This run uses the IHP SG13G2 PDK with a modified .lib file. The gates' delay, capacitance and power values were changed, so the results differ from those of the original IHP SG13G2. The other PDK files (.lef, .gds, wire RC) are unchanged.

File: src/rtl/b01_serial_sched.sv
// Round-robin scheduler feeding one bit-serial b01 line-compare datapath from NREQ requesters.
// Latency: grant to done pulse is 1 + WIDTH + LAT cycles; regrant at the earliest 3 + WIDTH + LAT cycles apart.
// Backpressure: requesters hold req (level) until their own done; req is only sampled while idle.
//
// Ports:
//   clock, nRESET_G         rising-edge clock, asynchronous active-low reset
//   req, a_data, b_data     per-requester request and operand words (slice i = requester i)
//   gnt, done               one-hot grant held over the transaction, one-cycle completion pulse
//   result, ovf             collected serial result and sticky overflow flag of the last transaction
//   dp_nrst, LINE1, LINE2   datapath synchronous clear and serial operand bits (LSB first)
//   OUTP_REG, OVERFLW_REG   datapath serial output and overflow flag
// Optional feature: define B01_SCHED_PERF_EN to add the txn_cnt[15:0] completed-transaction counter.
module b01_serial_sched #(
  parameter int WIDTH = 8,
  parameter int NREQ  = 2,
  parameter int LAT   = 1
) (
  input  logic                  clock,
  input  logic                  nRESET_G,
  input  logic [NREQ-1:0]       req,
  input  logic [NREQ*WIDTH-1:0] a_data,
  input  logic [NREQ*WIDTH-1:0] b_data,
  output logic [NREQ-1:0]       gnt,
  output logic                  done,
  output logic [WIDTH-1:0]      result,
  output logic                  ovf,
  output logic                  dp_nrst,
  output logic                  LINE1,
  output logic                  LINE2,
  input  logic                  OUTP_REG,
  input  logic                  OVERFLW_REG
`ifdef B01_SCHED_PERF_EN
  ,
  output logic [15:0]           txn_cnt
`endif
);

  localparam int PW = (NREQ > 1) ? $clog2(NREQ) : 1;
  // cnt_q runs 0..WIDTH+LAT-1 across SHIFT and DRAIN
  localparam int CW = $clog2(WIDTH + LAT + 1);
  localparam logic [CW-1:0] CAP_FIRST  = CW'(LAT);
  localparam logic [CW-1:0] SHIFT_LAST = CW'(WIDTH - 1);
  localparam logic [CW-1:0] DRAIN_LAST = CW'(WIDTH + LAT - 1);

  typedef enum logic [2:0] {
    S_IDLE,
    S_CLR,
    S_SHIFT,
    S_DRAIN,
    S_DONE
  } state_e;

  state_e            state_q;
  logic [PW-1:0]     ptr_q;
  logic [CW-1:0]     cnt_q;
  logic [WIDTH-1:0]  a_sh_q;
  logic [WIDTH-1:0]  b_sh_q;
  logic [NREQ-1:0]   gnt_q;
  logic              done_q;
  logic [WIDTH-1:0]  result_q;
  logic              ovf_q;
  logic              dp_nrst_q;
  logic              line1_q;
  logic              line2_q;

  logic [PW-1:0]     win_d;
  logic [NREQ-1:0]   gnt_d;

  // Cyclic search starting just after the pointer. Walking the offsets from
  // farthest to nearest lets the nearest set request overwrite the others.
  always_comb begin
    win_d = ptr_q;
    for (int i = NREQ; i >= 1; i--) begin
      if (req[(int'(ptr_q) + i) % NREQ]) begin
        win_d = PW'((int'(ptr_q) + i) % NREQ);
      end
    end
    gnt_d = NREQ'(1) << win_d;
  end

  always_ff @(posedge clock or negedge nRESET_G) begin
    if (!nRESET_G) begin
      state_q   <= S_IDLE;
      ptr_q     <= PW'(NREQ - 1);
      cnt_q     <= '0;
      a_sh_q    <= '0;
      b_sh_q    <= '0;
      gnt_q     <= '0;
      done_q    <= 1'b0;
      result_q  <= '0;
      ovf_q     <= 1'b0;
      dp_nrst_q <= 1'b0;
      line1_q   <= 1'b0;
      line2_q   <= 1'b0;
    end else begin
      done_q <= 1'b0;
      case (state_q)
        S_IDLE: begin
          dp_nrst_q <= 1'b1;
          line1_q   <= 1'b0;
          line2_q   <= 1'b0;
          if (|req) begin
            gnt_q     <= gnt_d;
            ptr_q     <= win_d;
            a_sh_q    <= a_data[int'(win_d)*WIDTH +: WIDTH];
            b_sh_q    <= b_data[int'(win_d)*WIDTH +: WIDTH];
            result_q  <= '0;
            ovf_q     <= 1'b0;
            dp_nrst_q <= 1'b0;  // CLR cycle holds the datapath in clear
            state_q   <= S_CLR;
          end
        end

        S_CLR: begin
          dp_nrst_q <= 1'b1;
          line1_q   <= a_sh_q[0];
          line2_q   <= b_sh_q[0];
          a_sh_q    <= a_sh_q >> 1;
          b_sh_q    <= b_sh_q >> 1;
          cnt_q     <= '0;
          state_q   <= S_SHIFT;
        end

        S_SHIFT, S_DRAIN: begin
          // The bit driven in shift cycle k comes back LAT cycles later;
          // shifting in at the MSB lands the first captured bit at bit 0.
          if (cnt_q >= CAP_FIRST) begin
            result_q <= {OUTP_REG, result_q[WIDTH-1:1]};
            ovf_q    <= ovf_q | OVERFLW_REG;
          end
          cnt_q <= cnt_q + 1'b1;
          if (state_q == S_SHIFT) begin
            if (cnt_q == SHIFT_LAST) begin
              line1_q <= 1'b0;
              line2_q <= 1'b0;
              state_q <= S_DRAIN;
            end else begin
              line1_q <= a_sh_q[0];
              line2_q <= b_sh_q[0];
              a_sh_q  <= a_sh_q >> 1;
              b_sh_q  <= b_sh_q >> 1;
            end
          end else if (cnt_q == DRAIN_LAST) begin
            done_q  <= 1'b1;
            state_q <= S_DONE;
          end
        end

        S_DONE: begin
          gnt_q   <= '0;
          state_q <= S_IDLE;
        end

        default: begin
          state_q <= S_IDLE;
        end
      endcase
    end
  end

  assign gnt     = gnt_q;
  assign done    = done_q;
  assign result  = result_q;
  assign ovf     = ovf_q;
  assign dp_nrst = dp_nrst_q;
  assign LINE1   = line1_q;
  assign LINE2   = line2_q;

`ifdef B01_SCHED_PERF_EN
  logic [15:0] txn_cnt_q;

  // Counts at the edge closing each done pulse; wraps naturally at 16 bits.
  always_ff @(posedge clock or negedge nRESET_G) begin
    if (!nRESET_G) begin
      txn_cnt_q <= '0;
    end else if (done_q) begin
      txn_cnt_q <= txn_cnt_q + 16'd1;
    end
  end

  assign txn_cnt = txn_cnt_q;
`endif

endmodule

File: config.mk
export PLATFORM = ihp-sg13g2
export DESIGN_NAME = b01_serial_sched
export DESIGN_NICKNAME = d
export VERILOG_FILES = /design/src/rtl/b01_serial_sched.sv
export SDC_FILE = /design/constraint.sdc
export NUM_CORES = 1
export LEC_CHECK = 0
export ABC_AREA = 1
export ABC_CLOCK_PERIOD_IN_PS = 2190
export BUFFER_PORTS_ARGS = -buffer_cell sg13g2_buf_2
export CORE_MARGIN = 20
export CORE_UTILIZATION = 56
export CTS_BUF_LIST = sg13g2_buf_2 sg13g2_buf_4 sg13g2_buf_8
export CTS_CLUSTER_SIZE = 8
export DETAILED_ROUTE_END_ITERATION = 6
export LIB_FILES = /design/modified/sg13g2_stdcell_typ_1p20V_25C.lib
export PLACE_DENSITY = 0.94
export SLEW_MARGIN = 10
export SYNTH_ARGS = -nofsm -noshare
export SYNTH_HDL_FRONTEND = slang
export SYNTH_SLANG_ARGS = --single-unit
File: constraint.sdc
create_clock -name clock -period 2.19 [get_ports clock]
set_clock_uncertainty 0.05 [all_clocks]
set_input_delay 0.438 -clock clock [delete_from_list [all_inputs] [get_ports clock]]
set_output_delay 0.438 -clock clock [all_outputs]
set_load 0.01 [all_outputs]
File: ihp-sg13g2_excerpts/config.mk
# From ihp-sg13g2/config.mk (excerpt)
# The design's config.mk overrides what is set with ?=.
export DONT_USE_CELLS += \
sg13g2_lgcp_1 \
sg13g2_sighold \
sg13g2_slgcp_1 \
sg13g2_dfrbp_2
export CORE_MARGIN ?= 17.5
export PLACE_DENSITY ?= 0.65
export MIN_ROUTING_LAYER    ?= Metal2
export MAX_ROUTING_LAYER    ?= Metal5
File: ihp-sg13g2_excerpts/tech.lef
# From ihp-sg13g2/lef/sg13g2_tech.lef (excerpt)
LAYER Metal2
  TYPE ROUTING ;
  DIRECTION VERTICAL ;
  PITCH 0.48 ;
  WIDTH 0.20 ;
END Metal2
LAYER Metal3
  TYPE ROUTING ;
  DIRECTION HORIZONTAL ;
  PITCH 0.42 ;
  WIDTH 0.20 ;
END Metal3
LAYER Metal4
  TYPE ROUTING ;
  DIRECTION VERTICAL ;
  PITCH 0.48 ;
  WIDTH 0.20 ;
END Metal4
LAYER Metal5
  TYPE ROUTING ;
  DIRECTION HORIZONTAL ;
  PITCH 0.42 ;
  WIDTH 0.20 ;
END Metal5
# From ihp-sg13g2/lef/sg13g2_stdcell.lef (excerpt)
SITE CoreSite
  CLASS CORE ;
  SIZE 0.48 BY 3.78 ;
END CoreSite
File: ihp-sg13g2_excerpts/setRC.tcl
# From ihp-sg13g2/setRC.tcl (excerpt)
# kohm/um and pF/um, for estimates until the routed wires are extracted.
set_layer_rc -layer Metal2 -resistance 2.53519E-03 -capacitance 1.69121E-04
set_layer_rc -layer Metal3 -resistance 1.54329E-03 -capacitance 1.82832E-04
set_layer_rc -layer Metal4 -resistance 6.31424E-04 -capacitance 1.66454E-04
set_layer_rc -layer Metal5 -resistance 6.84051E-04 -capacitance 8.57431E-05
set_wire_rc -signal -resistance 2.07259E-03 -capacitance 1.73072E-04
set_wire_rc -clock -resistance 2.48603E-03 -capacitance 1.44812E-04
File: ihp-sg13g2_excerpts/modified/cells.lib
/* modified .lib: these are not the original PDK's values */
/* Excerpt of the modified library that the flow read. It holds, for a selection of cell families,
   the type with the most total area after synthesis of run 1. It also covers part of the worst
   setup path after synthesis of run 1. Some of that path's arcs have their delay table, with only
   the index points near the path's slews and loads. Further tables are examples, with their first
   few index points only. Other cells, attributes and tables are omitted. */
/* /design/modified/sg13g2_stdcell_typ_1p20V_25C.lib (modified) */
library (sg13g2_stdcell_typ_1p20V_25C) {
  delay_model : table_lookup;
  capacitive_load_unit (1,pf);
  leakage_power_unit : "1pW";
  time_unit : "1ns";
  voltage_unit : "1V";
  nom_voltage : 1.2;
  power_lut_template (POWER_7x7ds1) {
    variable_1 : input_transition_time;
    variable_2 : total_output_net_capacitance;
  }
  lu_table_template (TIMING_DELAY_7x7ds1) {
    variable_1 : input_net_transition;
    variable_2 : total_output_net_capacitance;
  }
  power_lut_template (passive_POWER_7x1ds1) {
    variable_1 : input_transition_time;
  }
  cell (sg13g2_a21oi_1) {
    area : 9.072;
    cell_leakage_power : 164.847;
    pin (Y) {
      direction : "output";
      function : "!((A1*A2)+B1)";
      timing () {
        related_pin : "A1";
        timing_sense : negative_unate;
        timing_type : combinational;
        cell_rise (TIMING_DELAY_7x7ds1) {
          index_1 ("0.0186, 0.0966");
          index_2 ("0.001, 0.0234");
          values ( \
            "0.0375282, 0.142962", \
            "0.0581182, 0.16893" \
          );
        }
      }
    }
    pin (A1) {
      direction : "input";
      capacitance : 0.00235086;
      rise_capacitance : 0.00232902;
      fall_capacitance : 0.0023727;
    }
    pin (A2) {
      direction : "input";
      capacitance : 0.0023786;
      rise_capacitance : 0.00241474;
      fall_capacitance : 0.00234246;
    }
    pin (B1) {
      direction : "input";
      capacitance : 0.00224507;
      rise_capacitance : 0.00230006;
      fall_capacitance : 0.00219008;
    }
  }
  cell (sg13g2_buf_8) {
    area : 23.5872;
    cell_leakage_power : 1364.6;
    pin (X) {
      direction : "output";
      function : "A";
      timing () {
        related_pin : "A";
        timing_sense : positive_unate;
        timing_type : combinational;
        cell_rise (TIMING_DELAY_7x7ds1) {
          index_1 ("0.0186, 0.0966");
          index_2 ("0.001, 0.1872");
          values ( \
            "0.039668, 0.0913848", \
            "0.0665117, 0.119063" \
          );
        }
      }
    }
    pin (A) {
      direction : "input";
      capacitance : 0.00633868;
      rise_capacitance : 0.00644455;
      fall_capacitance : 0.00623281;
    }
  }
  cell (sg13g2_dfrbpq_1) {
    area : 48.9888;
    cell_leakage_power : 924.034;
    pin (Q) {
      direction : "output";
      function : "IQ";
      timing () {
        related_pin : "CLK";
        timing_sense : non_unate;
        timing_type : rising_edge;
        cell_rise (TIMING_DELAY_7x7ds1) {
          index_1 ("0.0186, 0.0966, 0.174");
          index_2 ("0.001, 0.0234");
          values ( \
            "0.173506, 0.245927", \
            "0.21521, 0.288269", \
            "0.243703, 0.316628" \
          );
        }
      }
    }
    pin (CLK) {
      direction : "input";
      capacitance : 0.00191108;
      rise_capacitance : 0.00204885;
      fall_capacitance : 0.00175034;
      internal_power () {
        rise_power (passive_POWER_7x1ds1) {
          index_1 ("0.0186, 0.0966");
          values ( \
            "0.0114887, 0.0110869" \
          );
        }
      }
    }
    pin (D) {
      direction : "input";
      capacitance : 0.000979538;
      rise_capacitance : 0.000972576;
      fall_capacitance : 0.000986507;
    }
    pin (RESET_B) {
      direction : "input";
      capacitance : 0.0035098;
      rise_capacitance : 0.00351665;
      fall_capacitance : 0.00350408;
    }
    ff (IQ,IQN) {
      clear : "RESET_B'";
      clocked_on : "CLK";
      next_state : "D";
    }
  }
  cell (sg13g2_inv_1) {
    area : 5.4432;
    cell_leakage_power : 65.5233;
    pin (Y) {
      direction : "output";
      function : "!(A)";
      timing () {
        related_pin : "A";
        timing_sense : negative_unate;
        timing_type : combinational;
        cell_rise (TIMING_DELAY_7x7ds1) {
          index_1 ("0.0186, 0.0966, 0.174");
          index_2 ("0.001, 0.0234");
          values ( \
            "0.0230325, 0.0950845", \
            "0.0446134, 0.142664", \
            "0.0553944, 0.180354" \
          );
        }
      }
      internal_power () {
        related_pin : "A";
        rise_power (POWER_7x7ds1) {
          index_1 ("0.0186, 0.0966");
          index_2 ("0.001, 0.0234");
          values ( \
            "0.00235347, 0.00302642", \
            "0.00235278, 0.00265182" \
          );
        }
      }
    }
    pin (A) {
      direction : "input";
      capacitance : 0.00301082;
      rise_capacitance : 0.00306516;
      fall_capacitance : 0.0029565;
    }
  }
  cell (sg13g2_nand2_1) {
    area : 7.2576;
    cell_leakage_power : 108.057;
    pin (Y) {
      direction : "output";
      function : "!(A*B)";
      internal_power () {
        related_pin : "B";
        rise_power (POWER_7x7ds1) {
          index_1 ("0.0186, 0.0966");
          index_2 ("0.001, 0.0234");
          values ( \
            "0.00195651, 0.00210449", \
            "0.0018035, 0.00196796" \
          );
        }
      }
    }
    pin (A) {
      direction : "input";
      capacitance : 0.00204901;
      rise_capacitance : 0.00207862;
      fall_capacitance : 0.0020194;
    }
    pin (B) {
      direction : "input";
      capacitance : 0.00211447;
      rise_capacitance : 0.00219818;
      fall_capacitance : 0.00203074;
    }
  }
  cell (sg13g2_nand3_1) {
    area : 9.072;
    pin (Y) {
      direction : "output";
      function : "!(A*B*C)";
      timing () {
        related_pin : "A";
        timing_sense : negative_unate;
        timing_type : combinational;
        cell_fall (TIMING_DELAY_7x7ds1) {
          index_1 ("0.0186, 0.0966, 0.174");
          index_2 ("0.001, 0.0234");
          values ( \
            "0.0289935, 0.11896", \
            "0.0458176, 0.143273", \
            "0.0565179, 0.166537" \
          );
        }
      }
      timing () {
        related_pin : "B";
        timing_sense : negative_unate;
        timing_type : combinational;
        cell_rise (TIMING_DELAY_7x7ds1) {
          index_1 ("0.0186, 0.0966");
          index_2 ("0.001, 0.0234");
          values ( \
            "0.0194946, 0.0614429", \
            "0.037651, 0.0900392" \
          );
        }
      }
    }
    pin (A) {
      direction : "input";
      capacitance : 0.00204464;
      rise_capacitance : 0.00207018;
      fall_capacitance : 0.0020191;
    }
    pin (B) {
      direction : "input";
      capacitance : 0.00213674;
      rise_capacitance : 0.00221159;
      fall_capacitance : 0.00206189;
    }
    pin (C) {
      direction : "input";
      capacitance : 0.00211521;
      rise_capacitance : 0.00220118;
      fall_capacitance : 0.00202924;
    }
  }
  cell (sg13g2_nor2_1) {
    area : 7.2576;
    pin (Y) {
      direction : "output";
      function : "!(A+B)";
      timing () {
        related_pin : "A";
        timing_sense : negative_unate;
        timing_type : combinational;
        cell_rise (TIMING_DELAY_7x7ds1) {
          index_1 ("0.0186, 0.0966, 0.174");
          index_2 ("0.001, 0.0234, 0.039");
          values ( \
            "0.030622, 0.126229, 0.191768", \
            "0.0478957, 0.148949, 0.214708", \
            "0.0572816, 0.168773, 0.235371" \
          );
        }
      }
    }
    pin (A) {
      direction : "input";
      capacitance : 0.00258458;
      rise_capacitance : 0.00256035;
      fall_capacitance : 0.0026088;
    }
    pin (B) {
      direction : "input";
      capacitance : 0.0024812;
      rise_capacitance : 0.00254385;
      fall_capacitance : 0.00241854;
    }
  }
  cell (sg13g2_nor2b_1) {
    area : 9.072;
    cell_leakage_power : 141.981;
    pin (Y) {
      direction : "output";
      function : "!(A+!B_N)";
    }
    pin (A) {
      direction : "input";
      capacitance : 0.00248496;
      rise_capacitance : 0.00254777;
      fall_capacitance : 0.00242214;
    }
    pin (B_N) {
      direction : "input";
      capacitance : 0.00192604;
      rise_capacitance : 0.00195171;
      fall_capacitance : 0.00190038;
    }
  }
  cell (sg13g2_o21ai_1) {
    area : 9.072;
    cell_leakage_power : 138.038;
    pin (Y) {
      direction : "output";
      function : "!((A1+A2)*B1)";
      timing () {
        related_pin : "A1";
        timing_sense : negative_unate;
        timing_type : combinational;
        cell_rise (TIMING_DELAY_7x7ds1) {
          index_1 ("0.0186, 0.0966");
          index_2 ("0.001, 0.0234");
          values ( \
            "0.0621626, 0.207973", \
            "0.0886739, 0.23811" \
          );
        }
      }
    }
    pin (A1) {
      direction : "input";
      capacitance : 0.00320297;
      rise_capacitance : 0.00329097;
      fall_capacitance : 0.00311497;
    }
    pin (A2) {
      direction : "input";
      capacitance : 0.00317357;
      rise_capacitance : 0.00335116;
      fall_capacitance : 0.00299598;
    }
    pin (B1) {
      direction : "input";
      capacitance : 0.00304915;
      rise_capacitance : 0.00313464;
      fall_capacitance : 0.00296366;
    }
  }
}
The following results are with the modified .lib, not the original.
==> Cells and area after synthesis of run 1, for the excerpt's cell types <==
{ "synth_cell_usage": {"columns": ["cell", "count", "area_um2"], "rows": [
  ["dfrbpq_1", 39, 1910.6],
  ["nand2_1", 101, 733.0],
  ["nand3_1", 44, 399.2],
  ["inv_1", 37, 201.4],
  ["buf_8", 5, 117.9],
  ["nor2b_1", 11, 99.8],
  ["nor2_1", 9, 65.3],
  ["a21oi_1", 7, 63.5],
  ["o21ai_1", 4, 36.3],
  ["other types (12)", 66, 691.3],
  ["all cells", 323, 4318.3]
]} }

==> Slew, load and delay along the worst setup path after synthesis of run 1 <==
OpenSTA, ideal clock, no wires.
{ "synth_path_start": {"kind": "input port to flip-flop", "port_arrival_ns": 0.4380} }
{ "synth_arcs": {"columns": ["cell", "pins", "edges", "input_slew_ns", "fanout", "load_cap_pF", "arc_delay_ns", "t_out_ns"], "rows": [
  ["nor2_1", "A to Y", "fall to rise", 0.0000, 3, 0.0070, 0.0516, 0.4896],
  ["nand3_1", "A to Y", "rise to fall", 0.0536, 1, 0.0026, 0.0433, 0.5329],
  ["buf_4", "A to X", "fall to fall", 0.0349, 6, 0.0156, 0.0571, 0.5900],
  ["nand3_1", "B to Y", "fall to rise", 0.0195, 1, 0.0064, 0.0299, 0.6199],
  ["buf_8", "A to X", "rise to rise", 0.0321, 7, 0.0189, 0.0493, 0.6692],
  ["buf_8", "A to X", "rise to rise", 0.0168, 10, 0.0404, 0.0500, 0.7192],
  ["nand2_2", "A to Y", "rise to fall", 0.0236, 1, 0.0039, 0.0235, 0.7426],
  ["nand2_2", "B to Y", "fall to rise", 0.0175, 1, 0.0010, 0.0160, 0.7586]
]} }
{ "synth_capture": {"t_arrival_ns": 0.7586, "required_time_ns": 2.0153, "slack_ns": 1.2566} }

The following results are with the modified .lib, not the original.
==> results of run 1 <==
power breakdown:
group / switching (mW) / total, mW / internal (mW)
combinational: 0.569 / 0.987 / 0.418
sequential: 0.0984 / 1.50 / 1.40
clock: 0.121 / 0.270 / 0.149
total: 0.788 / 2.76 / 1.97
worst paths after layout:
check,endpoint,startpoint,depth (start not counted),slack [ns]
hold / removal,result[0],result[0],2,0.22
min in group asynchronous,result[0],nRESET_G,1,0.43
setup / recovery,b_sh_q[1],req[0],8,0.98
max in group asynchronous,a_sh_q[1],nRESET_G,4,1.32
setup reg to reg,b_sh_q[1],state_q[1],7,1.08
hold reg to reg,result[0],result[0],2,0.22
worst max-delay path: stages:
cell,delay (ns)
buf_2,0.04
nor2_1,0.09
nand3_1,0.19
nand3_1,0.11
buf_1,0.10
buf_1,0.14
nand2_2,0.05
nand2_2,0.02
per-stage QoR:
stage / worst slack, ns / cell area (µm²)
detailed placement: 0.8672 / 4761
CTS: 1.009 / 4901
finish: 0.9829 / 4901
floorplan: 1.257 / 4318
global placement: 0.9526 / 4761
global route: 0.9551 / 4901
registers in the layout, indices dropped and copies added, names as in the netlist:
signal and flops:
LINE1 1, LINE2 1, a_sh_q 8, b_sh_q 8, cnt_q 4, done 1, dp_nrst 1, gnt 2
ovf 1, ptr_q 1, result 8, state_q 3
layer usage:
layer	part of all wire, %	GRT usage, %
Metal4	3.6	0.1752
Metal3	39	9.982
Metal5	0.33	0
Metal2	57	20.76
logic make-up (layout without fill, tap and decap cells):
logic type / after synthesis / after routing
and+or+nand+nor: 216 / 216
buffers and inverters: 56 / 128
DFF: 39 / 39
AOI/OAI and AO/OA: 12 / 12
cells in the final DEF (no fill, tap or decap):
master    Yosys  routed
nand2b_2      1       1
a21o_1        1       1
o21ai_1       4       4
nor2b_2       1       1
buf_4         2       9
nor2b_1      11      11
a21oi_1       7       7
nor2_2        6       6
nand3_1      44      44
buf_1         4      24
nand2_2      36      36
inv_2         5       5
nand3b_1      1       1
nand4_1       3       3
nand2_1     101     101
dfrbpq_1     39      39
nor2_1        9       9
nand2b_1      3       3
inv_1        37      37
buf_2         3      53
area by class of cell:
cell class                      count  area (µm²)  share of cell area [%]
Clock buffer                       10       139.7                   2.851
Inverter                           42       237.7                   4.850
Multi-Input combinational cell    228        1967                   40.13
Sequential cell                    39        1911                   38.99
Timing Repair Buffer               76       645.9                   13.18
==> flow_metrics.env, run 1 <==
export IMPL_status="finished clean"
export IMPL_nets=434
export IMPL_yosys_top_cells_count="101 x nand2_1, 44 x nand3_1, 39 x dfrbpq_1"
export IMPL_cts_sinks=39
export IMPL_hold_path_class="register to register"
export IMPL_metal4_length_um=298
export IMPL_setup_tns_final_ns=0
export IMPL_synth_xor_area_share_pct=0
export IMPL_gp_routability_congestion=0.4846
export IMPL_die_w_um=127.8
export IMPL_hpwlAfterDp_um=6704
export IMPL_hold_viol=0
export IMPL_metal2_length_um=4689
export IMPL_total_power_mw=2.756
export IMPL_io_buffers=52
export IMPL_cp_required_ns=2.16
export IMPL_syn_num_nets=361
export IMPL_setup_violations=0
export IMPL_drt_total_wl_um=8277
export IMPL_drv_fanout=0
export IMPL_netlist_area_leader_share_pct=44.24
export IMPL_tapCellCount=0
export IMPL_synth_cell_types=21
export IMPL_synth_seq_area_share_pct=44.24
export IMPL_final_layout_size_suffix_gt1_share_pct=28.10
export IMPL_endpoint_kind="register"
export IMPL_fin_util_pct=67.46
export IMPL_muxShareOfSynthArea_pct=0
export IMPL_drt_iter0_drc=120
export IMPL_cts_buffers_inserted=9
export IMPL_tightest_slew_ns=0.1955
export IMPL_ctsResizeCount=0
export IMPL_critPathLaunchType="primary input"
export IMPL_yosys_area_top_type="dfrbpq_1"
export IMPL_cts_tree="done"
export IMPL_yosys_area_share_simple_pct=42.94
export IMPL_htreeDepth=3
export IMPL_num_vias=2192
export IMPL_die_h_um=127.8
export IMPL_cts_root_buffer="buf_4"
export IMPL_fillCellCount=384
export IMPL_grt_pass1_vias=2172
export IMPL_ir_worst_vdd_uv=12440
export IMPL_place_inst=385
export IMPL_synth_most_common_cell="nand2_1"
export IMPL_ys_seq_elements=39
export IMPL_finalCritPeriodShare_pct=55.12
export IMPL_grt_start_max_net_pins=9
export IMPL_diodes=0
export IMPL_critPathKind="primary input to register"
export IMPL_io_pins=53
export IMPL_synth_comb_area_leader="simple AND/OR/NAND/NOR gates"
export IMPL_wl_metal3_um=3262
export IMPL_rsz0062_at_grt="false"
export IMPL_whs_ns=0.2183
export IMPL_core_area_um2=7265
export IMPL_clk_pin_slew_ns=0.03
export IMPL_maxCapViolCount=0
export IMPL_synthToLayoutAreaGrowth_pct=13.49
export IMPL_num_rows=22
export IMPL_synthTopCellsByArea="dfrbpq_1 44%, nand2_1 17%, nand3_1 9.2%, nand2_2 9.1%, inv_1 4.7%"
export IMPL_syn_area_um2=4318
export IMPL_slew_headroom_pct=92.20
export IMPL_clk_latency_ns=0.14
export IMPL_die_area_um2=16340
export IMPL_antenna_found_initial=0
export IMPL_clock_path_buffers=2
export IMPL_synth_ff_type="dfrbpq_1"
export IMPL_synthCells=323
export IMPL_stdcell_count=395
export IMPL_arrival_ns=1.17
export IMPL_cp_max_fo=8
export IMPL_finalCriticalPeriod_ns=1.207
export IMPL_grt_pass1_wl_um=13470
export IMPL_fmax_mhz=828.4
export IMPL_syn_mean_instance_area_um2=13.37
export IMPL_grt_overflow_total=0
export IMPL_start_util_pct=59.44
export IMPL_postCtsSetupRepairBufs=0
export IMPL_synth_compound_area_share_pct=2.605
export IMPL_via_per_inst=5.549
export IMPL_drc=0
export IMPL_dr_pass1_iters=4
export IMPL_ys_warn_count=1
export IMPL_grt_usage_pct=7.380
export IMPL_slew_violations=0
export IMPL_cts_hold_buf=0
export IMPL_ant_nets=0
export IMPL_p_leak_nw=304.0
export IMPL_routedWlPerCell_um=20.95
export IMPL_power_density_nw_per_um2=562.3
No activity file was read; power rests on OpenSTA's default activity.
==> run 2: changes to the inputs <==
--- a/config.mk
+++ b/config.mk
@@ -6,7 +6,7 @@
 export NUM_CORES = 1
 export LEC_CHECK = 0
 export ABC_AREA = 1
-export ABC_CLOCK_PERIOD_IN_PS = 2190
+export ABC_CLOCK_PERIOD_IN_PS = 1200
 export BUFFER_PORTS_ARGS = -buffer_cell sg13g2_buf_2
 export CORE_MARGIN = 20
 export CORE_UTILIZATION = 56
==> constraint.sdc (replaced) <==
create_clock -name clock -period 1.2 [get_ports clock]
set_clock_uncertainty 0.05 [all_clocks]
set_input_delay 0.24 -clock clock [delete_from_list [all_inputs] [get_ports clock]]
set_output_delay 0.24 -clock clock [all_outputs]
set_load 0.01 [all_outputs]
The following results are with the modified .lib, not the original.
==> run 2 against run 1 <==
Combinational power is 77% higher. Worst hold slack worse by 0.0014 ns. Cell count is 0.25% higher. Flip-flop and latch count stayed put. Wire length is 4.9% lower. Utilization is 0.10 points higher. Sequential power is 83% higher. Clock power is 83% higher. Non-clock buffer count is 1 higher. Highest routed layer is now Metal4.
==> flow_metrics.env, run 2 (synthesis gave the netlist of run 1 again) <==
export IMPL_slowest_delay_ns=0.29
export IMPL_cts_sinks=39
export IMPL_maxCapViolCount=0
export IMPL_drc=0
export IMPL_cts_root_buffer="buf_4"
export IMPL_synthToLayoutAreaGrowth_pct=13.66
export IMPL_worstReg2RegStart="state_q[1]"
export IMPL_regArea_um2=1911
export IMPL_rsz0062_at_grt="false"
export IMPL_finalCritPeriodShare_pct=77.09
export IMPL_io_buffers=52
export IMPL_critPathKind="register to register"
export IMPL_num_vias=2103
export IMPL_diodes=0
export IMPL_drv_fanout=0
export IMPL_reg2reg_to="a_sh_q[7]"
export IMPL_antenna_found_initial=0
export IMPL_ir_worst_vdd_uv=10640
export IMPL_wl_metal3_um=3039
export IMPL_die_h_um=127.8
export IMPL_cp_required_ns=1.16
export IMPL_routedWlPerCell_um=19.87
export IMPL_grt_usage_pct=6.894
export IMPL_reg2reg_depth=7
export IMPL_start_util_pct=59.44
export IMPL_gp_routability_congestion=0.4844
export IMPL_htreeDepth=3
export IMPL_cts_buffers_inserted=9
export IMPL_final_layout_size_suffix_gt1_share_pct=28.03
export IMPL_crit_path_cell_trace="inv_2, nor2_2, nand2_1, nand3_1, buf_1, nand2_2, nand2_2"
export IMPL_reg2reg_slack_ns=0.27
export IMPL_endpoint_kind="register"
export IMPL_cp_max_fo=7
export IMPL_num_rows=22
export IMPL_die_w_um=127.8
export IMPL_clk_pin_slew_ns=0.03
export IMPL_setup_worst_path_start="state_q[1]"
export IMPL_dr_pass1_iters=4
export IMPL_final_common_cell="nand2_1"
export IMPL_via_per_inst=5.311
export IMPL_critPathLaunchType="register"
export IMPL_core_area_um2=7265
export IMPL_power_density_nw_per_um2=1014
export IMPL_hpwlAfterDp_um=6424
export IMPL_postCtsSetupRepairBufs=0
export IMPL_slowest_stage="dfrbpq_1"
export IMPL_place_inst=386
export IMPL_arrival_ns=0.89
export IMPL_nets=435
export IMPL_setup_tns_final_ns=0
export IMPL_clk_latency_ns=0.14
export IMPL_ctsResizeCount=0
export IMPL_slew_headroom_pct=93.30
export IMPL_drt_total_wl_um=7870
export IMPL_hold_viol=0
export IMPL_cts_tree="done"
export IMPL_grt_overflow_total=0
export IMPL_stdcell_count=396
export IMPL_multiInputGateArea_um2=1967
export IMPL_metal4_length_um=227
export IMPL_clock_path_buffers=2
export IMPL_drt_iter0_drc=77
export IMPL_ant_nets=0
export IMPL_fmax_mhz=1081
export IMPL_io_pins=53
export IMPL_hold_end="result[0]"
export IMPL_grt_pass1_wl_um=12770
export IMPL_finalCriticalPeriod_ns=0.9251
export IMPL_die_area_um2=16340
export IMPL_grt_start_max_net_pins=9
export IMPL_worstHoldPathCells=2
export IMPL_grt_pass1_vias=2143
export IMPL_cp_common_cell="nand2_2"
export IMPL_hold_path_class="register to register"
export IMPL_tightest_slew_ns=0.1681
export IMPL_status="finished clean"
export IMPL_fillCellCount=354
export IMPL_tapCellCount=0
export IMPL_setup_violations=0
export IMPL_top_layer="Metal4"
export IMPL_metal2_length_um=4602
export IMPL_final_cell_mix="101 x nand2_1, 53 x buf_2, 44 x nand3_1, 39 x dfrbpq_1, 37 x inv_1"
export IMPL_min_from="result[0]"
export IMPL_p_leak_nw=310.7
export IMPL_slew_violations=0
export IMPL_cts_hold_buf=0
[run 2: cell types whose count changed in the layout (fill, tap and decap cells not counted)]
cell,change
buf_1,+1
[run 2: per-stage QoR]
step | power [mW] | cell area [µm²] | utilization, % | hold WS, ns | worst slack, ns
6_report | 4.978 | 4908 | 67.56 | 0.2169 | 0.2749
5_1_grt | 5.309 | 4908 | 67.56 | 0.2293 | 0.2112
4_1_cts | 5.006 | 4908 | 67.56 | 0.2189 | 0.2818
3_5_place_dp | 4.485 | 4768 | 65.63 | 0.2105 | 0.2941
3_3_place_gp | 4.397 | 4768 | 65.63 | 0.2081 | 0.3226
2_1_floorplan | 4.085 | 4318 | - | 0.2026 | 0.4211
[run 2: worst max-delay path: cells and delay by family, from the launching register on]
kind	cells	cell delay (ns)
simple gates	5	0.26
buf+inv	2	0.20
flops	1	0.29
[run 2: layer usage]
layer   vias to the layer above  GRT usage (%)
Metal1                     1166              -
Metal2                      897          19.62
Metal3                       40          9.274
Metal4                        0              0
Metal5                        -              0
[run 2: layout make-up]
class	instances	share of cell area (%)
inverter	42	4.843
multi-input combinational	228	40.07
sequential	39	38.93
clock buffer	10	2.847
timing repair buffer	77	13.31
[run 2: how the worst max path moves through the flow]
stage | to | slack, ns | cells after the start
after floorplan | a_sh_q[7] | 0.42 | 8
after CTS | a_sh_q[7] | 0.28 | 7
after global placement | b_sh_q[3] | 0.32 | 8
final | a_sh_q[7] | 0.27 | 7
after detailed placement | a_sh_q[7] | 0.29 | 7
after global routing | a_sh_q[7] | 0.21 | 7
[run 2: where the power goes]
group	switching [mW]	total (mW)	internal (mW)
clock network	0.220	0.493	0.273
registers	0.182	2.74	2.56
logic	0.984	1.75	0.764
total	1.39	4.98	3.59
